===== config.mk =====
export PLATFORM = ihp-sg13g2
export DESIGN_NAME = sram_wr_formatter_flat
export DESIGN_NICKNAME = d
export VERILOG_FILES = /design/src/rtl/sram_cfg_pkg.sv /design/src/rtl/sram_wr_formatter_if.sv /design/src/rtl/sram_wr_lane_place.sv /design/src/rtl/sram_wr_formatter.sv /design/src/flat_wrapper.sv
export SDC_FILE = /design/constraint.sdc
export NUM_CORES = 1
export LEC_CHECK = 0
export ABC_AREA = 1
export BUFFER_PORTS_ARGS = -buffer_cell sg13g2_buf_1
export CORE_MARGIN = 18
export CORE_UTILIZATION = 54
export CTS_CLUSTER_DIAMETER = 100
export CTS_CLUSTER_SIZE = 5
export DETAILED_ROUTE_END_ITERATION = 8
export PLACE_DENSITY = 0.82
export SLEW_MARGIN = 20
export SYNTH_ARGS = -nofsm -noshare
export SYNTH_HDL_FRONTEND = slang
export SYNTH_HIERARCHICAL = 1
export SYNTH_SLANG_ARGS = --single-unit

===== constraint.sdc =====
create_clock -name clk -period 1.2 [get_ports clk]
set_clock_uncertainty 0.1 [all_clocks]
set_input_delay 0.12 -clock clk [delete_from_list [all_inputs] [get_ports clk]]
set_output_delay 0.12 -clock clk [all_outputs]
set_load 0.01 [all_outputs]

===== src/rtl/sram_cfg_pkg.sv =====
// ---------------------------------------------------------------------------
// sram_cfg_pkg
// Shared SRAM lane configuration definitions, used by both the read-side lane
// mux and the write-side formatter.
//   CONF_*      : width configuration codes carried on the 2-bit conf input
//   wr_state_e  : write formatter FSM states
//   expand_mask : widens a 4-bit byte mask to a 32-bit bit mask
// ---------------------------------------------------------------------------
package sram_cfg_pkg;

    localparam logic [1:0] CONF_32   = 2'b00;
    localparam logic [1:0] CONF_16   = 2'b01;
    localparam logic [1:0] CONF_8    = 2'b10;
    localparam logic [1:0] CONF_RSVD = 2'b11;

    typedef enum logic [1:0] {
        IDLE     = 2'd0,
        RD_ISSUE = 2'd1,
        RD_WAIT  = 2'd2,
        WRITE    = 2'd3
    } wr_state_e;

    function automatic logic [31:0] expand_mask(input logic [3:0] m);
        logic [31:0] res;
        for (int i = 0; i < 4; i++) begin
            res[8*i +: 8] = {8{m[i]}};
        end
        return res;
    endfunction

endpackage


===== src/rtl/sram_wr_formatter_if.sv =====
// ---------------------------------------------------------------------------
// sram_wr_formatter_if
// Bundles the bus-side write request port and the SRAM macro port of the
// write formatter.
//   conf, req_*   : width config and valid/ready write request handshake
//   req_err       : reserved-config error pulse
//   mem_*         : SRAM enable, write/read select, word address, data, mask
//                   and read data
// Modports:
//   slave  : the formatter (consumes requests, drives the SRAM port)
//   master : the environment (issues requests, models the SRAM)
// ---------------------------------------------------------------------------
interface sram_wr_formatter_if #(
    parameter int ADDR_W = 8
);
    logic [1:0]        conf;
    logic              req_valid;
    logic              req_ready;
    logic [ADDR_W+1:0] req_addr;
    logic [31:0]       req_wdata;
    logic              req_err;
    logic              mem_en;
    logic              mem_we;
    logic [ADDR_W-1:0] mem_addr;
    logic [31:0]       mem_wdata;
    logic [3:0]        mem_wmask;
    logic [31:0]       mem_rdata;

    modport slave (
        input  conf, req_valid, req_addr, req_wdata, mem_rdata,
        output req_ready, req_err, mem_en, mem_we, mem_addr, mem_wdata, mem_wmask
    );

    modport master (
        output conf, req_valid, req_addr, req_wdata, mem_rdata,
        input  req_ready, req_err, mem_en, mem_we, mem_addr, mem_wdata, mem_wmask
    );
endinterface


===== src/rtl/sram_wr_lane_place.sv =====
// ---------------------------------------------------------------------------
// sram_wr_lane_place
// Purely combinational lane placement for one write element.
//   conf    in  2   width configuration
//   addr_lo in  2   low element-address bits (lane / byte select)
//   wdata   in  32  right-justified write data
//   placed  out 32  data moved into its lane, other lanes zero
//   mask    out 4   byte enables of the selected lane (0 for reserved conf)
// ---------------------------------------------------------------------------
module sram_wr_lane_place
    import sram_cfg_pkg::*;
(
    input  logic [1:0]  conf,
    input  logic [1:0]  addr_lo,
    input  logic [31:0] wdata,
    output logic [31:0] placed,
    output logic [3:0]  mask
);

    always_comb begin
        placed = '0;
        mask   = '0;
        case (conf)
            CONF_32: begin
                placed = wdata;
                mask   = 4'b1111;
            end
            CONF_16: begin
                if (addr_lo[0]) begin
                    placed = {wdata[15:0], 16'h0000};
                    mask   = 4'b1100;
                end else begin
                    placed = {16'h0000, wdata[15:0]};
                    mask   = 4'b0011;
                end
            end
            CONF_8: begin
                placed = {24'h000000, wdata[7:0]} << {addr_lo, 3'b000};
                mask   = 4'b0001 << addr_lo;
            end
            default: begin
                placed = '0;
                mask   = '0;
            end
        endcase
    end

endmodule


===== src/rtl/sram_wr_formatter.sv =====
// ---------------------------------------------------------------------------
// sram_wr_formatter
// Write-side lane formatter between the bus write port and the SRAM macro.
// Places 32/16/8-bit elements into their lane of a 32-bit word, generates the
// word address and byte mask, and for mask-less macros (USE_RMW=1) performs a
// read-merge-write for narrow writes.
//   clk   in  clock
//   rst_n in  synchronous active-low reset
//   bus   sram_wr_formatter_if.slave: request handshake + SRAM port
// Parameters: ADDR_W word-address width, USE_RMW read-merge-write enable,
// RD_LAT read latency in cycles (1..3).
// ---------------------------------------------------------------------------
module sram_wr_formatter
    import sram_cfg_pkg::*;
#(
    parameter int ADDR_W  = 8,
    parameter int USE_RMW = 0,
    parameter int RD_LAT  = 1
) (
    input  logic                 clk,
    input  logic                 rst_n,
    sram_wr_formatter_if.slave   bus
);

    localparam logic [1:0] WAIT_INIT = 2'(RD_LAT - 1);

    wr_state_e         state_q, state_d;
    logic [1:0]        cnt_q, cnt_d;
    logic [ADDR_W-1:0] word_q, word_d;
    logic [31:0]       placed_q, placed_d;
    logic [3:0]        mask_q, mask_d;
    logic              mem_en_q, mem_en_d;
    logic              mem_we_q, mem_we_d;
    logic [ADDR_W-1:0] mem_addr_q, mem_addr_d;
    logic [31:0]       mem_wdata_q, mem_wdata_d;
    logic [3:0]        mem_wmask_q, mem_wmask_d;
    logic              req_err_q, req_err_d;

    logic              req_ready;
    logic              accept;
    logic [ADDR_W-1:0] req_word;
    logic [31:0]       pl_data;
    logic [3:0]        pl_mask;
    logic [31:0]       merged;

    sram_wr_lane_place u_lane_place (
        .conf    (bus.conf),
        .addr_lo (bus.req_addr[1:0]),
        .wdata   (bus.req_wdata),
        .placed  (pl_data),
        .mask    (pl_mask)
    );

    assign req_ready = (state_q == IDLE) || (state_q == WRITE);
    assign accept    = bus.req_valid && req_ready;

    // Element address to word address: drop the lane-select bits of the
    // configured width; higher unused address bits fall off the top.
    always_comb begin
        case (bus.conf)
            CONF_16: req_word = bus.req_addr[ADDR_W:1];
            CONF_8:  req_word = bus.req_addr[ADDR_W+1:2];
            default: req_word = bus.req_addr[ADDR_W-1:0];
        endcase
    end

    // Next-state and next-output logic. Request fields are captured already
    // placed so later conf changes cannot disturb an in-flight RMW; the
    // captured byte mask selects which read bytes get replaced in the merge.
    always_comb begin
        state_d     = state_q;
        cnt_d       = cnt_q;
        word_d      = word_q;
        placed_d    = placed_q;
        mask_d      = mask_q;
        mem_en_d    = 1'b0;
        mem_we_d    = 1'b0;
        mem_addr_d  = '0;
        mem_wdata_d = '0;
        mem_wmask_d = '0;
        req_err_d   = 1'b0;
        merged      = (bus.mem_rdata & ~expand_mask(mask_q)) | placed_q;

        case (state_q)
            IDLE, WRITE: begin
                state_d = IDLE;
                if (accept) begin
                    if (bus.conf == CONF_RSVD) begin
                        req_err_d = 1'b1;
                    end else begin
                        word_d     = req_word;
                        placed_d   = pl_data;
                        mask_d     = pl_mask;
                        mem_en_d   = 1'b1;
                        mem_addr_d = req_word;
                        if (USE_RMW == 0 || bus.conf == CONF_32) begin
                            state_d     = WRITE;
                            mem_we_d    = 1'b1;
                            mem_wdata_d = pl_data;
                            mem_wmask_d = (USE_RMW != 0) ? 4'b1111 : pl_mask;
                        end else begin
                            state_d = RD_ISSUE;
                        end
                    end
                end
            end
            RD_ISSUE: begin
                state_d = RD_WAIT;
                cnt_d   = WAIT_INIT;
            end
            RD_WAIT: begin
                if (cnt_q == 2'd0) begin
                    state_d     = WRITE;
                    mem_en_d    = 1'b1;
                    mem_we_d    = 1'b1;
                    mem_addr_d  = word_q;
                    mem_wdata_d = merged;
                    mem_wmask_d = 4'b1111;
                end else begin
                    cnt_d = cnt_q - 2'd1;
                end
            end
            default: state_d = IDLE;
        endcase
    end

    // State and registered outputs; reset wins over any pending write.
    always_ff @(posedge clk) begin
        if (!rst_n) begin
            state_q     <= IDLE;
            cnt_q       <= '0;
            word_q      <= '0;
            placed_q    <= '0;
            mask_q      <= '0;
            mem_en_q    <= 1'b0;
            mem_we_q    <= 1'b0;
            mem_addr_q  <= '0;
            mem_wdata_q <= '0;
            mem_wmask_q <= '0;
            req_err_q   <= 1'b0;
        end else begin
            state_q     <= state_d;
            cnt_q       <= cnt_d;
            word_q      <= word_d;
            placed_q    <= placed_d;
            mask_q      <= mask_d;
            mem_en_q    <= mem_en_d;
            mem_we_q    <= mem_we_d;
            mem_addr_q  <= mem_addr_d;
            mem_wdata_q <= mem_wdata_d;
            mem_wmask_q <= mem_wmask_d;
            req_err_q   <= req_err_d;
        end
    end

    assign bus.req_ready = req_ready;
    assign bus.req_err   = req_err_q;
    assign bus.mem_en    = mem_en_q;
    assign bus.mem_we    = mem_we_q;
    assign bus.mem_addr  = mem_addr_q;
    assign bus.mem_wdata = mem_wdata_q;
    assign bus.mem_wmask = mem_wmask_q;

endmodule


===== src/flat_wrapper.sv =====
// flat-port wrapper written by rule: the top's interface ports become plain ports
module sram_wr_formatter_flat import sram_cfg_pkg::*;
#(
    parameter int ADDR_W  = 8,
    parameter int USE_RMW = 0,
    parameter int RD_LAT  = 1
)
  (clk, rst_n, bus_conf, bus_req_valid, bus_req_addr, bus_req_wdata, bus_mem_rdata, bus_req_ready, bus_req_err, bus_mem_en, bus_mem_we, bus_mem_addr, bus_mem_wdata, bus_mem_wmask);
  sram_wr_formatter_if #(.ADDR_W(ADDR_W)) bus_i ();
  input  logic clk;
  input  logic rst_n;
  input wire logic [$bits(bus_i.conf)-1:0] bus_conf;
  input wire logic [$bits(bus_i.req_valid)-1:0] bus_req_valid;
  input wire logic [$bits(bus_i.req_addr)-1:0] bus_req_addr;
  input wire logic [$bits(bus_i.req_wdata)-1:0] bus_req_wdata;
  input wire logic [$bits(bus_i.mem_rdata)-1:0] bus_mem_rdata;
  output wire logic [$bits(bus_i.req_ready)-1:0] bus_req_ready;
  output wire logic [$bits(bus_i.req_err)-1:0] bus_req_err;
  output wire logic [$bits(bus_i.mem_en)-1:0] bus_mem_en;
  output wire logic [$bits(bus_i.mem_we)-1:0] bus_mem_we;
  output wire logic [$bits(bus_i.mem_addr)-1:0] bus_mem_addr;
  output wire logic [$bits(bus_i.mem_wdata)-1:0] bus_mem_wdata;
  output wire logic [$bits(bus_i.mem_wmask)-1:0] bus_mem_wmask;
  assign bus_i.conf = bus_conf;
  assign bus_i.req_valid = bus_req_valid;
  assign bus_i.req_addr = bus_req_addr;
  assign bus_i.req_wdata = bus_req_wdata;
  assign bus_i.mem_rdata = bus_mem_rdata;
  assign bus_req_ready = bus_i.req_ready;
  assign bus_req_err = bus_i.req_err;
  assign bus_mem_en = bus_i.mem_en;
  assign bus_mem_we = bus_i.mem_we;
  assign bus_mem_addr = bus_i.mem_addr;
  assign bus_mem_wdata = bus_i.mem_wdata;
  assign bus_mem_wmask = bus_i.mem_wmask;
  sram_wr_formatter #(.ADDR_W(ADDR_W), .USE_RMW(USE_RMW), .RD_LAT(RD_LAT)) u_core (.clk(clk), .rst_n(rst_n), .bus(bus_i));
endmodule

Word level (Yosys, flattened, before mapping):

Cells that the tools add are included.

* input bits: 79
* flip-flop bits (word level): 94
* word-level logic and storage cells: 63

* bitwise operators: 4
* reduce and logical (&&, ||, !) cells: 10
* eq/ne operators: 8
* add/subtract/negate cells: 1
* mux-type cells: 28
* shifts and indexed selects: 2

Operators with widths (count)
* $mux 32: 4
* $pmux 32 s3: 1
* $pmux 32 s2: 1
* $and 32x32->32: 1
* $not 32->32: 1
* $or 32x32->32: 1
* $pmux 8 s2: 2
* $shl 8x5->32: 1
* $mux 8: 3
* $mux 4: 4
* $pmux 4 s3: 1
* $eq 2x2->1 const B: 4
* $mux 2: 4
* $pmux 4 s2: 1
* $logic_not 2->1: 3
* $pmux 2 s3: 1
* $reduce_and 3->1: 2
* $eq 2x1->1 const B: 2
* $mux 1: 4
* $pmux 2 s2: 1
* $shl 1x2->4 const A: 1
* $ne 2x1->1 const B: 1
* $ne 2x2->1 const B: 1
* $pmux 1 s2: 1
* other kinds (7): 7

Logic depth before layout (Yosys ltp):

Gate-level depths: netlist (run 1).

* depth after elaboration: 5
* mapped depth: 8
* depth with buffers taken out: 8

By module:

The synthesis (run 1) kept the hierarchy.

By module, submodules not included
* sram_wr_formatter: cells an instance 438, times used 1, area each 7702.1 um^2
* sram_wr_lane_place: cells an instance 114, times used 1, area each 954.4 um^2

Least setup slack after synthesis (run 1):

No wires, ideal clock.

* path type: reg-to-reg
* start point: register u_core.state_q[1]
* end point: register u_core.mem_addr_q[0] (netlist: u_core/bus.mem_addr[0])
* cell stages (with the launch flop): 8
* required time: 0.974 ns
* arrival time: 0.842 ns
* path slack: 0.132 ns
* clock period less this slack: 1.068 ns
* library setup time: 0.126 ns
* path buffers: 2
* cell sequence: dfrbpq_1 -> xnor2_1 -> nand2_2 -> nor2b_2 -> buf_8 -> buf_8 -> nand2_2 -> a21oi_1

* cells in the longest elaborated chain, start to end: 5
* elaborated cells between the ends (all ways): 8
* those cells by class: eq/ne: 2; mux: 2; reduce/logical: 4

Ends and longest elaborated chain
* start: declaration: line sram_wr_formatter.sv:27 `wr_state_e state_q, state_d;`
* start signal: assignment: line sram_wr_formatter.sv:142 `state_q <= state_d;`
* $eq 2x2->1 / $logic_not 2->1 (equally long branches): line sram_wr_formatter.sv:54 `assign req_ready = (state_q == IDLE) || (state_q == WRITE);`
* $logic_or 1x1->1 (*): line sram_wr_formatter.sv:54
* via bus_req_ready: line flat_wrapper.sv:17 `output wire logic [$bits(bus_i.req_ready)-1:0] bus_req_ready;`
* $logic_and 1x1->1 (*): line sram_wr_formatter.sv:55 `assign accept = bus.req_valid && req_ready;`
* $mux 8 (*): line sram_wr_formatter.sv:87 `if (accept) begin`
* $pmux 8 s2 (*): line sram_wr_formatter.sv:84 `case (state_q)`
* end signal: assignment: line sram_wr_formatter.sv:149 `mem_addr_q <= mem_addr_d;`
* end: declaration: line sram_wr_formatter.sv:34 `logic [ADDR_W-1:0] mem_addr_q, mem_addr_d;`

The timed path passes the listed nets; every way through them passes the cells marked *.
A chain may end at the register's enable or synchronous reset.

Worst setup path after layout (run 1):

* start point: register u_core.state_q[1]
* end point: register u_core.mem_wdata_q[23] (netlist: u_core/bus.mem_wdata[23])

* cells in the longest elaborated chain, start to end: 5
* elaborated cells between the ends (all ways): 8
* those cells by class: eq/ne: 2; mux: 2; reduce/logical: 4

Ends and longest elaborated chain
* $eq 2x2->1 / $logic_not 2->1 (equally long branches): line sram_wr_formatter.sv:54, sram_wr_formatter.sv:84
* $logic_or 1x1->1: line sram_wr_formatter.sv:54
* $logic_and 1x1->1: line sram_wr_formatter.sv:55
* $mux 32: line sram_wr_formatter.sv:87
* $pmux 32 s2 (*): line sram_wr_formatter.sv:84
* end signal: assignment: line sram_wr_formatter.sv:150 `mem_wdata_q <= mem_wdata_d;`
* end: declaration: line sram_wr_formatter.sv:35 `logic [31:0] mem_wdata_q, mem_wdata_d;`

Every way passes the cells marked *; elsewhere a longest branch is shown, timed or not.

==> impl_metrics.csv, run 1 <==
group,metric,value,unit
synthesis,synth_area_leaders,"dfrbpq_1, nand2_1, a21oi_1, nor2b_1, nand2_2",
timing,slew-limit-headroom,87.50,%
final_layout,fin_area,11790,µm²
die,dieArea,26440,µm²
synthesis,synth_cell_types,22,
power_and_ir_drop,leakagePower,327.9,nW
timing,setup_viol,0,
final_layout,stdcell_count,873,
power_and_ir_drop,power.switching,0.001731,W
power_and_ir_drop,combPwrFrac,18.7,%
timing,rsz0062_at_grt,"yes",
timing,fmax,862.5,MHz
synthesis,syn_inst,552,
placement,finalWeightedCongestion,0.5435,
synthesis,ys.flop_type,"dfrbpq_1",
clock_network,clockBufferDepth,2,
critical_path,crit_chain,"xnor2_1 -> nand2_2 -> nor2b_2 -> buf_8 -> buf_8 -> nand2_2 -> a21oi_2",
grt,grt_pass1_vias,4838,
job,drv_cap,0,
placement,dp_slack,-0.001978,ns
die,core,15750,µm²
hold_path,hp-class,"in2reg",
grt,top_usage_layer,"Metal2",
timing,fin_crit_sh,96.62,%
critical_path,critPathMaxFanout,8,
route,via_count,4792,
grt,grt_pass1_wl,32850,µm
clock_network,cts_made_buffers,17,
synthesis,synth-seq-cells,94,
status,violations,"max-fanout violations",
grt,metal4_usage,0.8621,%
timing,worstMarginPinSlew,0.3134,ns
power_and_ir_drop,p_seq_share,59.0,%
route,dr.pass1.iters,4,
placement,place_inst,800,
power_and_ir_drop,switching_share,21.55,%
grt,use_metal2,28.41,%
route,wl_per_cell,24.29,µm
die,pin_count,127,
critical_path,crit_family,"simple AND/OR/NAND/NOR gates",
die,taps,0,
clock_network,cts_tree,"built",
clock_network,clock-sinks,94,
grt,grt_overflow_total,0,
synthesis,ys_warn_count,5,
timing,hold_viol_final,0,
final_layout,drive_gt1_share,12.26,%
power_and_ir_drop,clock_power_share,22.3,%
synthesis,yosysTopAreaCell,"dfrbpq_1",
final_layout,fin_nets,952,
synthesis,synth_top_area_share,53.20,%
final_layout,fillers,666,
critical_path,cp-start-kind,"flip-flop",
timing,worst_slack,0.04052,ns
status,status,"finished, violations left",
critical_path,crit_type,"reg2reg",
placement,place_area,10430,µm²
critical_path,crit_buf_inv,2,
placement,hpwl,15820,µm
synthesis,syn_area,8657,µm²
die,rows,33,
final_layout,area_growth,36.22,%
power_and_ir_drop,total_power,0.008032,W
clock_network,clk_pin_slew_worst_paths,0.04,ns
route,drcViolationCount,0,
clock_network,cts-root-buf,"buf_4",
timing,maxSlewViolCount,0,
synthesis,ys_seq_area_share,53.20,%
critical_path,cp_slowest_cell,"dfrbpq_2",
placement,io_buffers,126,
timing,drv_fanout,1,
critical_path,worstPathArrival,1.27,ns
grt,grt_use_metal3,16.25,%
route,drt_iter0_drc,265,
route,vias_per_cell,5.489,
clock_network,insertion_delay,0.34,ns
final_layout,antenna_cells,0,
clock_network,htreeDepth,4,
power_and_ir_drop,p_int,0.006300,W
final_layout,utilization,74.88,%
grt,grt_max_degree,17,
timing,fin_crit,1.159,ns
route,ant_nets,0,
grt,grt_antenna_before_repair,0,
grt,grtUsageTotal,11.00,%
power_and_ir_drop,ir_drop,11780,µV
critical_path,cp.required,1.31,ns
critical_path,slowest_delay,0.20,ns
die,chipWidth,162.6,µm
route,drt-total-wl,21210,µm
die,initial_utilization,54.97,%
synthesis,postSynthAreaPerCell,15.68,µm²
critical_path,cp-end-kind,"flip-flop",
die,dieHeight,162.6,µm
power_and_ir_drop,power_density,681.1,nW/µm²
==> final cells by class <==
type | instances | area [µm²] | share of cell area, %
inverter | 12 | 67.13 | 0.5693
sequential | 94 | 4609 | 39.08
clock buffer | 17 | 391.9 | 3.324
clock inverter | 2 | 10.89 | 0.09232
timing repair buffer | 241 | 2357 | 19.99
multi-input combinational | 413 | 3674 | 31.16
tie | 94 | 682.2 | 5.785
==> cells by family (layout without fill, tap and decap cells) <==
logic type | after synthesis | count (layout) | share of synthesized area [%]
compound gates | 135 | 135 | 14.19
xor+xnor | 2 | 2 | 0.3354
buf+inv | 44 | 272 | 5.135
flops | 94 | 94 | 53.20
other cells | 1 | 94 | 0.08384
simple gates | 276 | 276 | 27.06
==> sequential cells by signal, indices dropped and copies added (netlist names) <==
register / cells
u_core/placed_q: 32
u_core/mask_q: 4
u_core/word_q: 8
u_core/bus.mem_wmask: 4
u_core/bus.mem_addr: 8
u_core/bus.mem_wdata: 32
u_core/state_q: 2
u_core/bus.req_err: 1
u_core/bus.mem_we: 1
u_core/cnt_q: 2
==> power by group through the flow <==
stage	registers [W]	clock network (W)	logic (W)
2_1_floorplan	0.00480	0	0.000770
3_3_place_gp	0.00477	0	0.00125
3_5_place_dp	0.00478	0	0.00129
4_1_cts	0.00473	0.00180	0.00140
5_1_grt	0.00475	0.00193	0.00167
6_report	0.00474	0.00179	0.00150
==> final timing paths <==
| check | start | end | slack (ns) | cells after the start |
|---|---|---|---|---|
| max reg2reg | u_core/state_q[1]$_SDFFE_PN0P_ | u_core/bus.mem_wdata[23]$_SDFF_PN0_ | 0.04 | 7 |
| min reg2reg | u_core/mask_q[1]$_SDFFE_PN0P_ | u_core/mask_q[1]$_SDFFE_PN0P_ | 0.21 | 2 |
| max | u_core/state_q[1]$_SDFFE_PN0P_ | u_core/bus.mem_wdata[23]$_SDFF_PN0_ | 0.04 | 7 |
| min | bus_req_wdata[3] | u_core/placed_q[3]$_SDFFE_PN0P_ | 0.01 | 4 |
==> per-stage QoR <==
step / setup TNS (ns) / hold WS (ns)
2_1_floorplan: 0 / 0.1142
4_1_cts: 0 / 0.0002825
6_report: 0 / 0.01426
3_5_place_dp: -0.001978 / 0.1957
3_3_place_gp: 0 / 0.1893
5_1_grt: -0.3396 / 0.005328
==> synth_stat cells (2+ instances only) <==
cell and instances:
buf_4 4, o21ai_1 34, nor2_1 10, a21oi_1 100, nor2b_1 57, and2_1 8, nor2_2 2, nor3_1 2
nand3_1 20, xnor2_1 2, buf_1 20, buf_8 7, dfrbpq_1 94, nand2_2 44, inv_1 11, nand2_1 131
==> layer usage <==
layer	up-vias	routed length (µm)
Metal2	2140	10840
Metal4	2	1493
Metal3	232	8857
Metal5	-	21
Metal1	2418	-
==> tightest hold or removal path, stage by stage <==
cell and delay [ns]:
buf_1 0.10, and2_1 0.10, nand2_2 0.04, a21oi_1 0.05
==> layout by cell type, fill, tap and decap left out <==
cell type	n
buf_4	4
nor2_2	2
nand3_1	20
buf_2	15
nor3_1	2
nor3_2	1
nand2_2	45
buf_1	167
inv_2	1
inv_1	13
tiehi	94
nand2_1	130
o21ai_1	34
dfrbpq_2	2
nor2_1	10
a21o_1	1
and2_1	8
dfrbpq_1	92
a21oi_1	87
a21oi_2	13
nor2b_1	57
buf_8	23
nor2b_2	1
dlygate4sd3_1	49
xnor2_1	2
==> what timing repair did <==
item | 4_1_cts | 5_1_grt
endpoints found under the setup margin | 0 | 70
hold buffers | 49 | 0
hold endpoints to repair | 53 | 0
setup buffers | 0 | 5
gates resized for setup | 0 | 24
(Power assumes the default switching activity.)
==> inputs of run 2 (changes only) <==
ABC_AREA = 0   (was 1)
CORE_UTILIZATION = 55   (was 54)
GPL_TIMING_DRIVEN = 0   (was default)
PLACE_DENSITY = 0.83   (was 0.82)
==> run 2 against run 1 <==
Compared with the run above:
- the run ends with max-fanout violations, negative setup slack unresolved
- critical path depth unchanged
- synthesized cell count decreased by 4.5%
- core utilization increased by 6.2 points
- final cell count decreased by 1.5%
- design area increased by 8.2%
- sequential share of layout area decreased by 2.9 points
- power increased by 8.0%
- clock-buffer cell count unchanged
- largest cell class unchanged
- largest power group unchanged
==> impl_metrics.csv, run 2 <==
group,metric,value,unit
status,status,"finished, violations left",
status,violations,"max-fanout violations, negative setup slack",
critical_path,regToRegEndpoint,"u_core/placed_q[25]$_SDFFE_PN0P_",
hold_path,hp-start,"bus_mem_rdata[30]",
power_and_ir_drop,leakagePower,298.2,nW
grt,grt_pass1_vias,4871,
grt,grt_max_degree,17,
synthesis,syn_area,8843,µm²
hold_path,hp-class,"in2reg",
final_layout,fillers,580,
critical_path,reg2reg_slack,-0.08,ns
placement,place_area,10690,µm²
placement,io_buffers,126,
clock_network,clock-sinks,94,
grt,grt_overflow_total,0,
final_layout,final_cell_mix,"buf_1, tiehi, dfrbpq_1, o21ai_1, a21oi_2",
final_layout,layout.cells.most_common,"buf_1",
hold_path,whs_path_depth,4,
synthesis,ys_warn_count,5,
synthesis,synth_mux_area_share,3.283,%
critical_path,worstPathArrival,1.39,ns
clock_network,htreeDepth,4,
final_layout,fin_area,12760,µm²
placement,place_inst,782,
timing,setup_viol,67,
final_layout,area_growth,44.30,%
synthesis,ys_seq_area_share,52.08,%
die,pin_count,127,
timing,drv_fanout,1,
synthesis,synth-seq-cells,94,
synthesis,postSynthAreaPerCell,16.78,µm²
die,initial_utilization,56.16,%
route,routed-wl-metal3,9116,µm
power_and_ir_drop,power_density,680.0,nW/µm²
timing,maxSlewViolCount,0,
timing,slew-limit-headroom,89.77,%
synthesis,ys.flop_type,"dfrbpq_1",
synthesis,yosysTopAreaCell,"dfrbpq_1",
synthesis,synth_area_leaders,"dfrbpq_1, a21oi_1, o21ai_1, nor2b_1, nand2_1",
timing,fin_crit_sh,106.3,%
clock_network,clockBufferDepth,2,
critical_path,critPathMaxFanout,5,
placement,hpwl,16310,µm
grt,grtUsageTotal,11.49,%
synthesis,ys_top_cells_by_count,"dfrbpq_1, a21oi_1, nand2_1, o21ai_1, nor2b_1",
die,taps,0,
die,chipWidth,162.8,µm
synthesis,synth_xor_area_share,0.1641,%
grt,grt_pass1_wl,34080,µm
clock_network,cts_made_buffers,17,
timing,fin_crit,1.276,ns
die,core,15750,µm²
route,via_count,5032,
route,ant_nets,0,
timing,rsz0062_at_grt,"yes",
route,topRoutingLayerUsed,"Metal4",
grt,grt_antenna_before_repair,0,
job,drv_cap,0,
clock_network,insertion_delay,0.34,ns
synthesis,synth_cell_types,28,
synthesis,synth_top_area_share,52.08,%
placement,dp_slack,-0.6213,ns
critical_path,cp.required,1.31,ns
placement,finalWeightedCongestion,0.5487,
critical_path,cp-end-kind,"flip-flop",
route,dr.pass1.iters,5,
route,drcViolationCount,0,
timing,hold_viol_final,0,
clock_network,cts_tree,"built",
timing,worst_slack,-0.07591,ns
critical_path,cp-start-kind,"flip-flop",
final_layout,stdcell_count,860,
route,drt-total-wl,24060,µm
final_layout,fin_nets,939,
die,rows,33,
route,wl_metal4,2137,µm
clock_network,cts-root-buf,"buf_4",
timing,worstMarginPinSlew,0.2565,ns
hold_path,holdPathEnd,"u_core/bus.mem_wdata[30]$_SDFF_PN0_",
synthesis,synth_compound_area_share,17.35,%
power_and_ir_drop,ir_drop,24160,µV
synthesis,synth_simple_gate_area_share,20.09,%
clock_network,clk_pin_slew_worst_paths,0.04,ns
critical_path,worst-r2r-cell-count,7,
critical_path,r2r_start,"u_core/state_q[0]$_SDFFE_PN0P_",
die,dieArea,26500,µm²
critical_path,crit_type,"reg2reg",
route,vias_per_cell,5.851,
route,metal2Wirelength,12810,µm
final_layout,drive_gt1_share,20.81,%
synthesis,synth_comb_area_leader,"simple AND/OR/NAND/NOR gates",
synthesis,syn_inst,527,
final_layout,antenna_cells,0,
synthesis,yosysMostFrequentCell,"dfrbpq_1",
route,wl_per_cell,27.98,µm
timing,fmax,783.8,MHz
timing,hold_slack,0.01980,ns
route,drt_iter0_drc,423,
die,dieHeight,162.8,µm
run 2: metal layers:
metal / track usage (%) / vias to the layer above
Metal2: 31.28 / 2289
Metal5: 0 / -
Metal1: - / 2441
Metal4: 0.8793 / 0
Metal3: 15.78 / 302
run 2: repair_timing:
item,CTS,global route
gates resized for setup,56,82
hold buffers,41,2
setup buffers,8,11
pin swaps,6,9
setup endpoints to repair,92,86
endpoints found under the hold margin,42,3
run 2: where the power goes:
| group | internal (W) | switching, W | total (W) |
|---|---|---|---|
| combinational | 0.00105 | 0.00108 | 0.00213 |
| sequential | 0.00467 | 0.0000894 | 0.00476 |
| clock | 0.00101 | 0.000779 | 0.00179 |
run 2: logic make-up after synthesis:
group | count (synthesis)
flip-flops | 94
AND/OR/NAND/NOR | 199
multiplexers | 16
other | 1
buffers and inverters | 54
XOR/XNOR | 1
AO/OA/AOI/OAI | 162
run 2: worst max-delay path, stage by stage, from the launching register on:
cell	delay, ns
dfrbpq_2	0.23
xnor2_1	0.18
and3_1	0.19
buf_8	0.10
buf_16	0.08
buf_2	0.09
nand2_2	0.10
a21oi_2	0.08
run 2: cell type report:
cell class                 instances  area [µm²]  area share (%)
sequential                        94        4612           36.14
inverter                          12       65.32          0.5119
buffer                            40       647.7           5.076
clock buffer                      17       391.9           3.071
timing repair buffer             223        2386           18.70
clock inverter                     2       10.89         0.08531
tie                               94       682.2           5.346
multi-input combinational        378        3964           31.07
run 2: stage by stage:
step | util (%) | total power, W | setup TNS [ns]
6_report | 81.03 | 0.008677 | -1.841
5_1_grt | 81.03 | 0.008968 | -6.230
4_1_cts | 77.04 | 0.008297 | -0.02199
3_5_place_dp | 67.91 | 0.006167 | -39.05
3_3_place_gp | 66.25 | 0.006036 | -7.423
2_1_floorplan | - | 0.005651 | 0
run 2: how the worst max path moves through the flow:
stage | start | endpoint | slack, ns | depth (start not counted)
finish | u_core/state_q[0]$_SDFFE_PN0P_ | u_core/placed_q[25]$_SDFFE_PN0P_ | -0.08 | 7
global route | u_core/state_q[0]$_SDFFE_PN0P_ | u_core/placed_q[25]$_SDFFE_PN0P_ | -0.13 | 7
CTS | u_core/state_q[0]$_SDFFE_PN0P_ | u_core/bus.mem_wdata[10]$_SDFF_PN0_ | -0.006 | 7
detailed placement | bus_conf[1] | u_core/placed_q[29]$_SDFFE_PN0P_ | -0.62 | 11
global placement | bus_conf[0] | u_core/placed_q[28]$_SDFFE_PN0P_ | -0.16 | 8
floorplan | u_core/state_q[1]$_SDFFE_PN0P_ | u_core/bus.mem_wdata[16]$_SDFF_PN0_ | 0.07 | 6
==> inputs of run 3 (changes only) <==
ABC_AREA = 1   (was 0)
CORE_UTILIZATION = 54   (was 55)
PLACE_DENSITY = 0.82   (was 0.83)
SKIP_LAST_GASP = 1   (was default)
==> run 3 against run 2 <==
Compared with the run above:
- the run still ends with max-fanout violations, negative setup slack unresolved
- worst hold slack better by 0.0030 ns
- core utilization shrank 0.27 points
- design area down 0.33%
- final cell count up 4.4%
- sequential power about the same
- clock-buffer cell count unchanged
- first-iteration DRC count down 13%
- register-to-register slack better by 0.05 ns
- sequential share of layout area increased by 0.090 points
- critical path depth grew 2
- maximum frequency up 3.7%
- via count is 3.0% higher
- largest power group unchanged
==> impl_metrics.csv, run 3 (synthesized netlist as in run 1, its figures left out) <==
group,metric,value,unit
clock_network,cts_tree,"built",
power_and_ir_drop,switching_share,22.80,%
final_layout,area_growth,46.93,%
timing,hold_viol_final,0,
final_layout,drive_gt1_share,19.49,%
grt,grt_pass1_vias,4899,
route,vias_per_cell,5.772,
power_and_ir_drop,ir_drop,18030,µV
timing,slew-limit-headroom,87.64,%
power_and_ir_drop,p_int,0.006680,W
hold_path,hp-class,"in2reg",
power_and_ir_drop,clock_power_share,20.9,%
timing,fin_setup_tns,-0.1276,ns
power_and_ir_drop,power.switching,0.001973,W
placement,place_inst,806,
clock_network,clk_pin_slew_worst_paths,0.04,ns
route,wl_per_cell,26.97,µm
route,via_count,5183,
final_layout,utilization,80.77,%
power_and_ir_drop,leakagePower,301.3,nW
route,drcViolationCount,0,
status,status,"finished, violations left",
route,wl_metal4,1919,µm
power_and_ir_drop,total_power,0.008654,W
final_layout,antenna_cells,0,
placement,hpwl,16680,µm
critical_path,cp-start-kind,"flip-flop",
route,ant_nets,0,
power_and_ir_drop,p_seq_share,54.7,%
job,drv_cap,0,
clock_network,cts-root-buf,"buf_4",
timing,fin_crit,1.230,ns
clock_network,htreeDepth,4,
die,pin_count,127,
timing,drv_fanout,1,
final_layout,final_cell_mix,"buf_1, nand2_1, tiehi, dfrbpq_1",
clock_network,insertion_delay,0.34,ns
die,dieArea,26440,µm²
final_layout,layout.cells.most_common,"buf_1",
critical_path,cp.required,1.30,ns
die,rows,33,
final_layout,fin_nets,977,
grt,grt_antenna_before_repair,0,
grt,grt_pass1_wl,34440,µm
timing,fmax,812.8,MHz
placement,io_buffers,126,
grt,grtUsageTotal,11.61,%
route,dr.pass1.iters,5,
clock_network,clockBufferDepth,2,
status,violations,"max-fanout violations, negative setup slack",
timing,rsz0062_at_grt,"yes",
critical_path,cp-end-kind,"flip-flop",
timing,fin_crit_sh,102.5,%
die,taps,0,
die,dieHeight,162.6,µm
clock_network,clock-sinks,94,
timing,worst_slack,-0.03039,ns
critical_path,worstPathArrival,1.33,ns
critical_path,critPathMaxFanout,8,
die,initial_utilization,54.97,%
final_layout,stdcell_count,898,
timing,maxSlewViolCount,0,
power_and_ir_drop,combPwrFrac,24.4,%
die,chipWidth,162.6,µm
die,core,15750,µm²
route,drt_iter0_drc,368,
route,metal2Wirelength,12620,µm
route,routed-wl-metal3,9666,µm
timing,hold_slack,0.02282,ns
route,drt-total-wl,24220,µm
timing,worstMarginPinSlew,0.3099,ns
grt,grt_overflow_total,0,
clock_network,cts_made_buffers,17,
timing,setup_viol,9,
critical_path,crit_type,"reg2reg",
placement,finalWeightedCongestion,0.5433,
power_and_ir_drop,power_density,680.4,nW/µm²
grt,grt_max_degree,17,
==> run 3: stage by stage <==
step                      cell area [µm²]  worst slack (ns)
after floorplan                      9331            0.1315
after global placement              10250          -0.01998
after detailed placement            10500           -0.4789
after CTS                           12000          -0.02712
after global routing                12720          -0.09681
final                               12720          -0.03039
==> run 3: what timing repair did <==
item | in CTS | in global routing
hold endpoints to repair | 53 | 1
pin swaps | 3 | 9
resized for setup | 43 | 94
endpoints found under the setup margin | 86 | 90
hold buffers | 50 | 1
setup buffers | 13 | 12
==> run 3: metal layers <==
layer,GRT usage [%],vias to the layer above,part of all wire [%]
Metal3,16.42,276,40
Metal2,31.22,2427,52
Metal1,-,2478,-
Metal4,0.6207,2,7.9
Metal5,0,-,0.041
==> run 3: worst max-delay path, stage by stage, from the launching register on <==
cell and delay, ns:
dfrbpq_2 0.20, xnor2_1 0.13, buf_1 0.11, nand2_2 0.06, nor2b_2 0.07, buf_8 0.10, buf_16 0.07, buf_16 0.07
nand2_2 0.09, a21oi_2 0.09
==> run 3: layout make-up <==
type	instances	area [µm²]
inverters	12	68.95
clock buffers	17	391.9
tie cells	94	682.2
clock inverters	2	10.89
flip-flops and latches	94	4609
multi-input cells	413	3950
fillers	576	3028
plain buffers	31	446.3
repair buffers	235	2560
==> run 3: power groups by stage <==
stage / Sequential [W] / Combinational [W] / Clock [W]
finish: 0.00473 / 0.00211 / 0.00181
global route: 0.00474 / 0.00226 / 0.00195
CTS: 0.00472 / 0.00166 / 0.00181
detailed placement: 0.00477 / 0.00133 / 0
global placement: 0.00476 / 0.00120 / 0
floorplan: 0.00480 / 0.000770 / 0
==> run 3: path summary, 6_finish.rpt <==
| path | endpoint | depth (start not counted) | from | slack, ns |
|---|---|---|---|---|
| setup / recovery | u_core/placed_q[8]$_SDFFE_PN0P_ | 9 | u_core/state_q[1]$_SDFFE_PN0P_ | -0.03 |
| setup reg to reg | u_core/placed_q[8]$_SDFFE_PN0P_ | 9 | u_core/state_q[1]$_SDFFE_PN0P_ | -0.03 |
| hold / removal | u_core/bus.mem_wdata[3]$_SDFF_PN0_ | 4 | bus_req_wdata[3] | 0.02 |
| hold reg to reg | u_core/word_q[3]$_SDFFE_PN0P_ | 2 | u_core/word_q[3]$_SDFFE_PN0P_ | 0.21 |
